**src/rtl/lag_pkg.sv**
```systemverilog
// lag_pkg: shared constants, FSM state type and the 32-bit reduction
// helper for the lag (echo) canceller.
//
// Build option: LAG_CANCEL_SAT_EN. When defined, reduce() saturates to the
// signed 32-bit range. When undefined, reduce() wraps (drops the high bits).
package lag_pkg;

   localparam int DATA_W = 32;
   localparam int FRAC_W = 16;
   localparam int TAPS   = 4;
   localparam int PROD_W = 2 * DATA_W;   // Q32.32 product
   localparam int ACC_W  = 66;           // sum of 4 products plus sign headroom

   typedef enum logic [1:0] {
      IDLE  = 2'd0,
      SHIFT = 2'd1,
      MAC   = 2'd2,
      SUB   = 2'd3
   } state_t;

   // Reduce a wide signed value to DATA_W bits.
   function automatic logic [DATA_W-1:0] reduce(input logic signed [ACC_W-1:0] v);
`ifdef LAG_CANCEL_SAT_EN
      // The value fits only when every bit from the 32-bit sign bit up to
      // the MSB is equal. Otherwise the top bit gives the clamp direction.
      if (!((&v[ACC_W-1:DATA_W-1]) || !(|v[ACC_W-1:DATA_W-1])))
         return v[ACC_W-1] ? {1'b1, {(DATA_W-1){1'b0}}} : {1'b0, {(DATA_W-1){1'b1}}};
`endif
      return v[DATA_W-1:0];
   endfunction

endpackage

```
**src/rtl/lag_mac.sv**
```systemverilog
// lag_mac: one signed DATA_W x DATA_W multiply feeding an ACC_W accumulator.
//   clk_operation : operation clock
//   rst           : asynchronous, active-high reset; clears the accumulator
//   clr           : synchronous clear of the accumulator (has priority over en)
//   en            : add a*b to the accumulator this cycle
//   a, b          : signed Q16.16 operands
//   acc           : signed Q34.32 running sum
module lag_mac
   import lag_pkg::*;
(
   input  logic                     clk_operation,
   input  logic                     rst,
   input  logic                     clr,
   input  logic                     en,
   input  logic signed [DATA_W-1:0] a,
   input  logic signed [DATA_W-1:0] b,
   output logic signed [ACC_W-1:0]  acc
);

   logic signed [PROD_W-1:0] prod;

   assign prod = a * b;

   always_ff @(posedge clk_operation or posedge rst) begin
      if (rst)
         acc <= '0;
      else if (clr)
         acc <= '0;
      else if (en)
         acc <= acc + {{(ACC_W-PROD_W){prod[PROD_W-1]}}, prod};
   end

endmodule

```
**src/rtl/lag_canceller.sv**
```systemverilog
// lag_canceller: subtracts a 4-tap weighted echo estimate of the far-end
// reference from the mic sample. Signed Q16.16 throughout, one shared MAC.
//
// Ports:
//   clk_operation, rst (async, active-high)
//   sample_valid, signal_ref, signal_mic : input sample strobe and data
//   para_0..para_3                       : tap weights (para_0 = newest tap),
//                                          latched once per sample
//   clr_overrun                          : clears the sticky overrun flag
//   signal_clean, signal_echo            : results, held until the next sample
//   ready                                : one-cycle pulse when results update
//   busy                                 : high while a sample is in process
//   overrun                              : a sample arrived while busy
//
// Build option: LAG_CANCEL_SAT_EN selects saturating 32-bit results. The
// default is wrapping.
//
// Latency: valid in cycle c, busy in cycles c+1..c+6, ready in cycle c+7.
module lag_canceller #(
   parameter int DATA_W = lag_pkg::DATA_W,
   parameter int FRAC_W = lag_pkg::FRAC_W,
   parameter int TAPS   = lag_pkg::TAPS
) (
   input  logic              clk_operation,
   input  logic              rst,
   input  logic              sample_valid,
   input  logic [DATA_W-1:0] signal_ref,
   input  logic [DATA_W-1:0] signal_mic,
   input  logic [DATA_W-1:0] para_0,
   input  logic [DATA_W-1:0] para_1,
   input  logic [DATA_W-1:0] para_2,
   input  logic [DATA_W-1:0] para_3,
   input  logic              clr_overrun,
   output logic [DATA_W-1:0] signal_clean,
   output logic [DATA_W-1:0] signal_echo,
   output logic              ready,
   output logic              busy,
   output logic              overrun
);

   import lag_pkg::state_t;
   import lag_pkg::IDLE;
   import lag_pkg::SHIFT;
   import lag_pkg::MAC;
   import lag_pkg::SUB;
   import lag_pkg::ACC_W;
   import lag_pkg::reduce;

   localparam logic [1:0]              LAST_IDX = 2'(TAPS - 1);
   localparam logic signed [ACC_W-1:0] HALF     = {{(ACC_W-1){1'b0}}, 1'b1} << (FRAC_W - 1);

   state_t                    state;
   logic [1:0]                idx;
   logic signed [DATA_W-1:0]  tap [TAPS];
   logic signed [DATA_W-1:0]  w   [TAPS];
   logic signed [DATA_W-1:0]  ref_cap;
   logic signed [DATA_W-1:0]  mic_cap;

   logic signed [ACC_W-1:0]   acc;
   logic signed [ACC_W-1:0]   acc_rnd;
   logic signed [ACC_W-1:0]   echo_x;
   logic signed [ACC_W-1:0]   mic_x;
   logic [DATA_W-1:0]         echo_q;
   logic [DATA_W-1:0]         clean_q;

   // The taps update at the end of SHIFT, so during MAC tap[0] already holds
   // the current sample. The current sample is part of its own estimate.
   lag_mac u_mac (
      .clk_operation (clk_operation),
      .rst           (rst),
      .clr           (state == SHIFT),
      .en            (state == MAC),
      .a             (tap[idx]),
      .b             (w[idx]),
      .acc           (acc)
   );

   // Round half toward +inf, then return to Q16.16. Clean is formed from the
   // already reduced echo, so the output pair is self-consistent.
   always_comb begin
      acc_rnd = (acc + HALF) >>> FRAC_W;
      echo_q  = reduce(acc_rnd);
      echo_x  = {{(ACC_W-DATA_W){echo_q[DATA_W-1]}}, echo_q};
      mic_x   = {{(ACC_W-DATA_W){mic_cap[DATA_W-1]}}, mic_cap};
      clean_q = reduce(mic_x - echo_x);
   end

   always_ff @(posedge clk_operation or posedge rst) begin
      if (rst) begin
         state        <= IDLE;
         idx          <= '0;
         ref_cap      <= '0;
         mic_cap      <= '0;
         signal_clean <= '0;
         signal_echo  <= '0;
         ready        <= 1'b0;
         busy         <= 1'b0;
         overrun      <= 1'b0;
         for (int i = 0; i < TAPS; i++) begin
            tap[i] <= '0;
            w[i]   <= '0;
         end
      end else begin
         ready <= 1'b0;

         // A new sample that arrives outside IDLE is dropped. If a set and a
         // clear occur in the same cycle, the set wins.
         if (state != IDLE && sample_valid)
            overrun <= 1'b1;
         else if (clr_overrun)
            overrun <= 1'b0;

         case (state)
            IDLE: begin
               if (sample_valid) begin
                  ref_cap <= signal_ref;
                  mic_cap <= signal_mic;
                  busy    <= 1'b1;
                  state   <= SHIFT;
               end
            end
            SHIFT: begin
               for (int i = TAPS - 1; i > 0; i--)
                  tap[i] <= tap[i-1];
               tap[0] <= ref_cap;
               w[0]   <= para_0;
               w[1]   <= para_1;
               w[2]   <= para_2;
               w[3]   <= para_3;
               idx    <= '0;
               state  <= MAC;
            end
            MAC: begin
               idx <= idx + 2'd1;
               if (idx == LAST_IDX)
                  state <= SUB;
            end
            SUB: begin
               signal_echo  <= echo_q;
               signal_clean <= clean_q;
               ready        <= 1'b1;
               busy         <= 1'b0;
               state        <= IDLE;
            end
            default: state <= IDLE;
         endcase
      end
   end

endmodule

```
**config.mk**
```make
export PLATFORM = ihp-sg13g2
export DESIGN_NAME = lag_canceller
export DESIGN_NICKNAME = d
export VERILOG_FILES = /design/src/rtl/lag_pkg.sv /design/src/rtl/lag_mac.sv /design/src/rtl/lag_canceller.sv
export SDC_FILE = /design/constraint.sdc
export NUM_CORES = 2
export LEC_CHECK = 0
export ABC_AREA = 1
export BUFFER_PORTS_ARGS = -buffer_cell sg13g2_buf_2
export CAP_MARGIN = 20
export CORE_MARGIN = 35
export CORE_UTILIZATION = 70
export DETAILED_ROUTE_END_ITERATION = 16
export PLACE_DENSITY = 0.9
export SYNTH_ARGS = -nofsm -noshare
export SYNTH_HDL_FRONTEND = slang
export SYNTH_HIERARCHICAL = 1
export SYNTH_SLANG_ARGS = --single-unit
```
**constraint.sdc**
```tcl
create_clock -name clk_operation -period 12.1 [get_ports clk_operation]
set_input_delay 1.21 -clock clk_operation [delete_from_list [all_inputs] [get_ports clk_operation]]
set_output_delay 1.21 -clock clk_operation [all_outputs]
set_load 0.01 [all_outputs]
```
**ihp-sg13g2_excerpts/config.mk**
```make
# Excerpt of ihp-sg13g2/config.mk
# A value set with ?= is a default, which the design's own settings replace.
export DONT_USE_CELLS += \
sg13g2_lgcp_1 \
sg13g2_sighold \
sg13g2_slgcp_1 \
sg13g2_dfrbp_2
export IO_PLACER_V ?= Metal2
export IO_PLACER_H ?= Metal3
export CORE_MARGIN ?= 17.5
export PLACE_DENSITY ?= 0.65
export MIN_ROUTING_LAYER    ?= Metal2
export MAX_ROUTING_LAYER    ?= Metal5
```
**ihp-sg13g2_excerpts/tech.lef**
```lef
# Excerpt of ihp-sg13g2/lef/sg13g2_tech.lef
LAYER Metal2
  TYPE ROUTING ;
  DIRECTION VERTICAL ;
  PITCH 0.48 ;
  WIDTH 0.20 ;
END Metal2
LAYER Metal3
  TYPE ROUTING ;
  DIRECTION HORIZONTAL ;
  PITCH 0.42 ;
  WIDTH 0.20 ;
END Metal3
LAYER Metal4
  TYPE ROUTING ;
  DIRECTION VERTICAL ;
  PITCH 0.48 ;
  WIDTH 0.20 ;
END Metal4
LAYER Metal5
  TYPE ROUTING ;
  DIRECTION HORIZONTAL ;
  PITCH 0.42 ;
  WIDTH 0.20 ;
END Metal5
# Excerpt of ihp-sg13g2/lef/sg13g2_stdcell.lef
SITE CoreSite
  CLASS CORE ;
  SIZE 0.48 BY 3.78 ;
END CoreSite
```
**ihp-sg13g2_excerpts/setRC.tcl**
```tcl
# Excerpt of ihp-sg13g2/setRC.tcl
# Resistance in kohm and capacitance in pF, per um of wire. Final timing uses extracted values instead.
set_layer_rc -layer Metal2 -resistance 2.53519E-03 -capacitance 1.69121E-04
set_layer_rc -layer Metal3 -resistance 1.54329E-03 -capacitance 1.82832E-04
set_layer_rc -layer Metal4 -resistance 6.31424E-04 -capacitance 1.66454E-04
set_layer_rc -layer Metal5 -resistance 6.84051E-04 -capacitance 8.57431E-05
set_wire_rc -signal -resistance 2.07259E-03 -capacitance 1.73072E-04
set_wire_rc -clock -resistance 2.48603E-03 -capacitance 1.44812E-04
```
**ihp-sg13g2_excerpts/cells.lib**
```liberty
/* Parts of the Liberty data used for synthesis and timing (excerpt, values as in the source).
   Cells: for some kinds of gate, the type with the most instances after synthesis. Some cells of
   the worst setup path after layout are included. Delay tables are given for some arcs of that
   path. Where several tables fit an arc's edges, the slowest sets its delay; tables that set no
   delay on this path are left out. Everything else is left out. */
/* ihp-sg13g2/lib/sg13g2_stdcell_typ_1p20V_25C.lib */
library (sg13g2_stdcell_typ_1p20V_25C) {
  delay_model : table_lookup;
  capacitive_load_unit (1,pf);
  leakage_power_unit : "1pW";
  time_unit : "1ns";
  voltage_unit : "1V";
  input_threshold_pct_fall : 50;
  input_threshold_pct_rise : 50;
  nom_temperature : 25;
  nom_voltage : 1.2;
  output_threshold_pct_fall : 50;
  output_threshold_pct_rise : 50;
  slew_lower_threshold_pct_fall : 20;
  slew_lower_threshold_pct_rise : 20;
  slew_upper_threshold_pct_fall : 80;
  slew_upper_threshold_pct_rise : 80;
  operating_conditions (sg13g2_stdcell_typ_1p20V_25C) {
    process : 1;
    temperature : 25;
    voltage : 1.2;
  }
  lu_table_template (TIMING_DELAY_7x7ds1) {
    variable_1 : input_net_transition;
    variable_2 : total_output_net_capacitance;
  }
  cell (sg13g2_a21o_1) {
    area : 12.7008;
    pin (X) {
      direction : "output";
      function : "((A1*A2)+B1)";
      timing () {
        related_pin : "A1";
        timing_sense : positive_unate;
        timing_type : combinational;
        when : "!B1";
        cell_fall (TIMING_DELAY_7x7ds1) {
          index_1 ("0.0186, 0.0966, 0.174, 0.3294, 0.6408, 1.263, 2.5074");
          index_2 ("0.001, 0.0234, 0.039, 0.0648, 0.108, 0.18, 0.3");
          values ( \
            "0.0920313, 0.15567, 0.191379, 0.249237, 0.345431, 0.50541, 0.771917", \
            "0.121914, 0.18623, 0.222115, 0.27992, 0.376049, 0.536137, 0.802504", \
            "0.142003, 0.208081, 0.244239, 0.302252, 0.39852, 0.558587, 0.824769", \
            "0.171254, 0.24099, 0.277612, 0.336056, 0.432499, 0.592608, 0.85904", \
            "0.209216, 0.28636, 0.324124, 0.382978, 0.479533, 0.63979, 0.906487", \
            "0.254496, 0.345753, 0.386177, 0.447115, 0.543385, 0.703412, 0.970003", \
            "0.310362, 0.422948, 0.468375, 0.53322, 0.633791, 0.795325, 1.06228" \
          );
        }
      }
    }
    pin (A1) {
      direction : "input";
      capacitance : 0.00271758;
    }
    pin (A2) {
      direction : "input";
      capacitance : 0.00280734;
    }
    pin (B1) {
      direction : "input";
      capacitance : 0.00263163;
    }
  }
  cell (sg13g2_inv_1) {
    area : 5.4432;
    cell_leakage_power : 63.0032;
    pin (Y) {
      direction : "output";
      function : "!(A)";
    }
    pin (A) {
      direction : "input";
      capacitance : 0.00286745;
    }
  }
  cell (sg13g2_nand2_1) {
    area : 7.2576;
    cell_leakage_power : 81.2456;
    pin (Y) {
      direction : "output";
      function : "!(A*B)";
      timing () {
        related_pin : "A";
        timing_sense : negative_unate;
        timing_type : combinational;
        cell_rise (TIMING_DELAY_7x7ds1) {
          index_1 ("0.0186, 0.0966, 0.174, 0.3294, 0.6408, 1.263, 2.5074");
          index_2 ("0.001, 0.0234, 0.039, 0.0648, 0.108, 0.18, 0.3");
          values ( \
            "0.022718, 0.0868603, 0.130096, 0.20142, 0.320847, 0.520133, 0.85146", \
            "0.0437056, 0.129513, 0.174291, 0.246105, 0.365471, 0.565524, 0.89649", \
            "0.0541793, 0.163308, 0.213434, 0.287968, 0.407899, 0.606988, 0.938816", \
            "0.0673349, 0.215685, 0.278617, 0.36541, 0.493274, 0.695091, 1.0268", \
            "0.0822709, 0.29173, 0.37664, 0.49014, 0.644312, 0.865312, 1.20561", \
            "0.0964593, 0.388683, 0.511224, 0.665425, 0.871485, 1.1448, 1.53076", \
            "0.10454, 0.507495, 0.681373, 0.905076, 1.19194, 1.56387, 2.05647" \
          );
        }
      }
    }
    pin (A) {
      direction : "input";
      capacitance : 0.00288593;
    }
    pin (B) {
      direction : "input";
      capacitance : 0.00297812;
    }
  }
  cell (sg13g2_xor2_1) {
    area : 14.5152;
    cell_leakage_power : 184.817;
    pin (X) {
      direction : "output";
      function : "(A^B)";
    }
    pin (A) {
      direction : "input";
      capacitance : 0.00574527;
    }
    pin (B) {
      direction : "input";
      capacitance : 0.00513561;
    }
  }
}
```
== Use of the excerpt's cells after synthesis ==
{| class="wikitable"
|+ Instances and area
! library cell !! count !! total area (um^2)
|-
| nand2_1 || 1934 || 14036.2
|-
| xor2_1 || 1186 || 17215.0
|-
| inv_1 || 1044 || 5682.7
|-
| a21o_1 || 321 || 4077.0
|-
| other types (34) || 6039 || 81461.1
|-
| all cells || 10524 || 122472.0
|}

== Cell delays on the worst setup path of the routed design ==
Loads are pin plus wire capacitance. Wire resistance can move a delay away from a plain table lookup.

* Kind: register -> register
* Launch clock arrival: 0.2893 ns

{| class="wikitable"
|+ Arcs
! library cell !! pins !! edges !! input wire delay (ns) !! input transition (ns) !! fanout !! load capacitance (pF) !! cell delay (ns)
|-
| dfrbpq_1 || CLK to Q || rise to rise || 0.0000 || 0.0254 || 8 || 0.0386 || 0.2666
|-
| nand2_1 || B to Y || rise to fall || 0.0002 || 0.1615 || 3 || 0.0110 || 0.1250
|-
| inv_1 || A to Y || fall to rise || 0.0001 || 0.0899 || 8 || 0.0569 || 0.2166
|-
| buf_1 || A to X || rise to rise || 0.0000 || 0.2347 || 8 || 0.0473 || 0.2491
|-
| buf_1 || A to X || rise to rise || 0.0002 || 0.1979 || 8 || 0.0432 || 0.2306
|-
| buf_1 || A to X || rise to rise || 0.0007 || 0.1815 || 8 || 0.0567 || 0.2639
|-
| a22oi_1 || B2 to Y || rise to fall || 0.0024 || 0.2356 || 1 || 0.0037 || 0.0995
|-
| nand2_1 || A to Y || fall to rise || 0.0000 || 0.0886 || 3 || 0.0348 || 0.1569
|-
| buf_1 || A to X || rise to rise || 0.0015 || 0.1526 || 7 || 0.0492 || 0.2360
|-
| buf_1 || A to X || rise to rise || 0.0006 || 0.2052 || 3 || 0.0192 || 0.1644
|-
| buf_1 || A to X || rise to rise || 0.0003 || 0.0882 || 8 || 0.0441 || 0.2025
|-
| nand2_1 || A to Y || rise to fall || 0.0003 || 0.1847 || 1 || 0.0075 || 0.1071
|-
| (+44 left out) || -- || -- || -- || -- || -- || -- || --
|-
| nand2_1 || A to Y || rise to fall || 0.0000 || 0.0396 || 2 || 0.0072 || 0.0636
|-
| nand2_1 || A to Y || fall to rise || 0.0001 || 0.0554 || 1 || 0.0052 || 0.0466
|-
| nand3_1 || C to Y || rise to fall || 0.0000 || 0.0377 || 1 || 0.0078 || 0.1048
|-
| nor2b_2 || A to Y || fall to rise || 0.0001 || 0.0901 || 2 || 0.0155 || 0.0969
|-
| nor2b_2 || A to Y || rise to fall || 0.0003 || 0.0886 || 1 || 0.0028 || 0.0405
|-
| or2_1 || B to X || fall to fall || 0.0000 || 0.0253 || 3 || 0.0110 || 0.1176
|-
| a21oi_1 || A1 to Y || fall to rise || 0.0000 || 0.0499 || 3 || 0.0150 || 0.1409
|-
| inv_1 || A to Y || rise to fall || 0.0001 || 0.1457 || 1 || 0.0047 || 0.0620
|-
| a21o_1 || A1 to X || fall to fall || 0.0000 || 0.0421 || 2 || 0.0093 || 0.1245
|-
| a21oi_1 || A1 to Y || fall to rise || 0.0001 || 0.0446 || 1 || 0.0046 || 0.0770
|-
| o21ai_1 || B1 to Y || rise to fall || 0.0000 || 0.0795 || 1 || 0.0040 || 0.0615
|-
| o21ai_1 || B1 to Y || fall to rise || 0.0000 || 0.0511 || 1 || 0.0021 || 0.0404
|}

* Arrival time: 7.6079 ns
* Required time: 12.2635 ns
* Setup slack: 4.6557 ns

==> impl_metrics.csv <==
group,metric,value,unit
run_status,outcome,"completed",
detailed_routing,first_pass_iters,5,
critical_path,cpLargestDelayFamily,"simple AND/OR/NAND/NOR gates",
detailed_routing,drtAntennaViolNets,0,
detailed_routing,drt_iter0_drc,3506,
critical_path,reg2reg_setup_slack,4.66,ns
cts,cts_tree,"done",
die,die_width,457,µm
cts,clk_latency,0.30,ns
cts,cts.repair.resized,0,
synthesis,syn_nets,9072,
die,core-area,148000,µm²
worst_hold_path,hp-class,"reg -> reg",
synthesis,syn_inst,8876,
layout,drive_above_1_share,7.58,%
critical_path,arrival,7.61,ns
die,die-area,209000,µm²
job,max_cap_viol_count,0,
critical_path,end_kind,"register",
global_routing,grt_pass1_vias,52369,
critical_path,cpPeakStageDelay,0.27,ns
detailed_routing,num_vias,56060,
synthesis,yosysWarnings,4,
critical_path,r2r_start,"idx[1]",
detailed_routing,drc,0,
critical_path,cp-startpoint,"idx[1]",
critical_path,path_common_cell,"nand2_2",
critical_path,worstSetupPathType,"reg -> reg",
global_routing,globalRouteTotalUtil,12.9,%
layout,num-fill-cells,6935,
global_routing,grt_pass1_wl,337,mm
critical_path,critPathLaunchType,"register",
synthesis,syn_avg_cell_area,11.8,µm²
placed_design,gp_congestion,0.529,
cts,root_buffer,"buf_16",
sta,max_freq,134,MHz
cts,cts.path.max_buffers,3,
critical_path,ff2ff_path_depth,67,
global_routing,grt_max_degree,9,
sta,final_max_slew_viol_count,0,
critical_path,cpMaxStageDelayCell,"dfrbpq_1",
sta,maxSlewHeadroom,71.0,%
layout,fin_nets,9359,
critical_path,critPathBufInv,9,
sta,finalClockSkew,0.0198,ns
critical_path,cp_max_fo,8,
die,ios,263,
worst_hold_path,hold-path-cell-count,2,
sta,drv_fanout,0,
die,chipHeight,457,µm
die,start_util,71.0,%
critical_path,r2r-end,"u_mac/acc[47]",
sta,fin_crit_sh,61.5,%
placed_design,place.port_buffers,262,
cts,postCtsHoldBufs,0,
detailed_routing,vias_per_cell,6.12,
worst_hold_path,hold_end,"tap[74]",
global_routing,grt_overflow_total,0,
detailed_routing,wl_per_cell,23.8,µm
layout,n_antenna_cell,0,
sta,hold-worst-slack,0.292,ns
die,taps,0,
detailed_routing,routed_wl,218,mm
cts,cts_buffers,64,
cts,cts_setup_buffers,0,
cts,clock_sinks,439,
cts,clk_pin_slew,0.03,ns
synthesis,synthesis.area,105000,µm²
sta,hold_viol,0,
layout,area_growth_syn_to_layout,2.03,%
layout,fin_cells,9163,
critical_path,required,12.26,ns
layout,final_common_cell,"nand2_1",
sta,rsz0062_at_grt,"no",
placed_design,dp_hpwl,180,mm
worst_hold_path,min_from,"tap[106]",
sta,fin_crit,7.44,ns
sta,tns,0,ns
cts,htreeDepth,3,
sta,setup_violations,0,
placed_design,placed_cells,9097,
global_routing,antenna_found_initial,0,
layout,layout_common_cells,"nand2_1, xor2_1, inv_1",
die,rows,101,
sta,tightest_slew,0.727,ns
## tightest hold or removal path, stage by stage (launching register included)
cell,delay [ns]
dfrbpq_1,0.17
nand2_1,0.04
o21ai_1,0.04
## final cells by class
| cell class | instances | area [µm²] | share of cell area (%) |
|---|---|---|---|
| Clock buffer | 65 | 2950 | 2.75 |
| Clock inverter | 1 | 5.44 | 0.00508 |
| Inverter | 919 | 5080 | 4.74 |
| Multi-Input combinational cell | 7025 | 72000 | 67.2 |
| Sequential cell | 439 | 21500 | 20.1 |
| Timing Repair Buffer | 714 | 5660 | 5.28 |
## how the worst max path moves through the flow
stage                    endpoint  cells past startpoint
detailed placement  u_mac/acc[47]                     67
global route        u_mac/acc[46]                     68
finish              u_mac/acc[47]                     67
floorplan                    busy                      1
CTS                 u_mac/acc[46]                     68
global placement    u_mac/acc[47]                     61
## per-stage QoR
step                      setup WS (ns)  cell area, µm²  util (%)
final                              4.66          107000      72.5
after global routing               4.01          107000      72.5
after CTS                          4.89          107000      72.5
after detailed placement           4.89          104000      70.5
after global placement             5.18          104000      70.5
after floorplan                    4.10          105000         -
## registers in the layout, indices dropped and copies added (netlist names)
name	flops
idx	2
w	128
signal_echo	32
mic_cap	32
ref_cap	32
u_mac/acc	48
ready	1
tap	128
overrun	1
busy	1
signal_clean	32
state	2
## metal layers
metal   vias up  wire (µm)  track usage (%)
Metal5        -        196                0
Metal3     2723      97200             21.2
Metal1    28518          -                -
Metal2    24791     105000             30.5
Metal4       28      16400            0.737
Power is left out: the tool's default activity adds up to more than one toggle a clock period on the data nets, which glitch-free logic cannot reach.
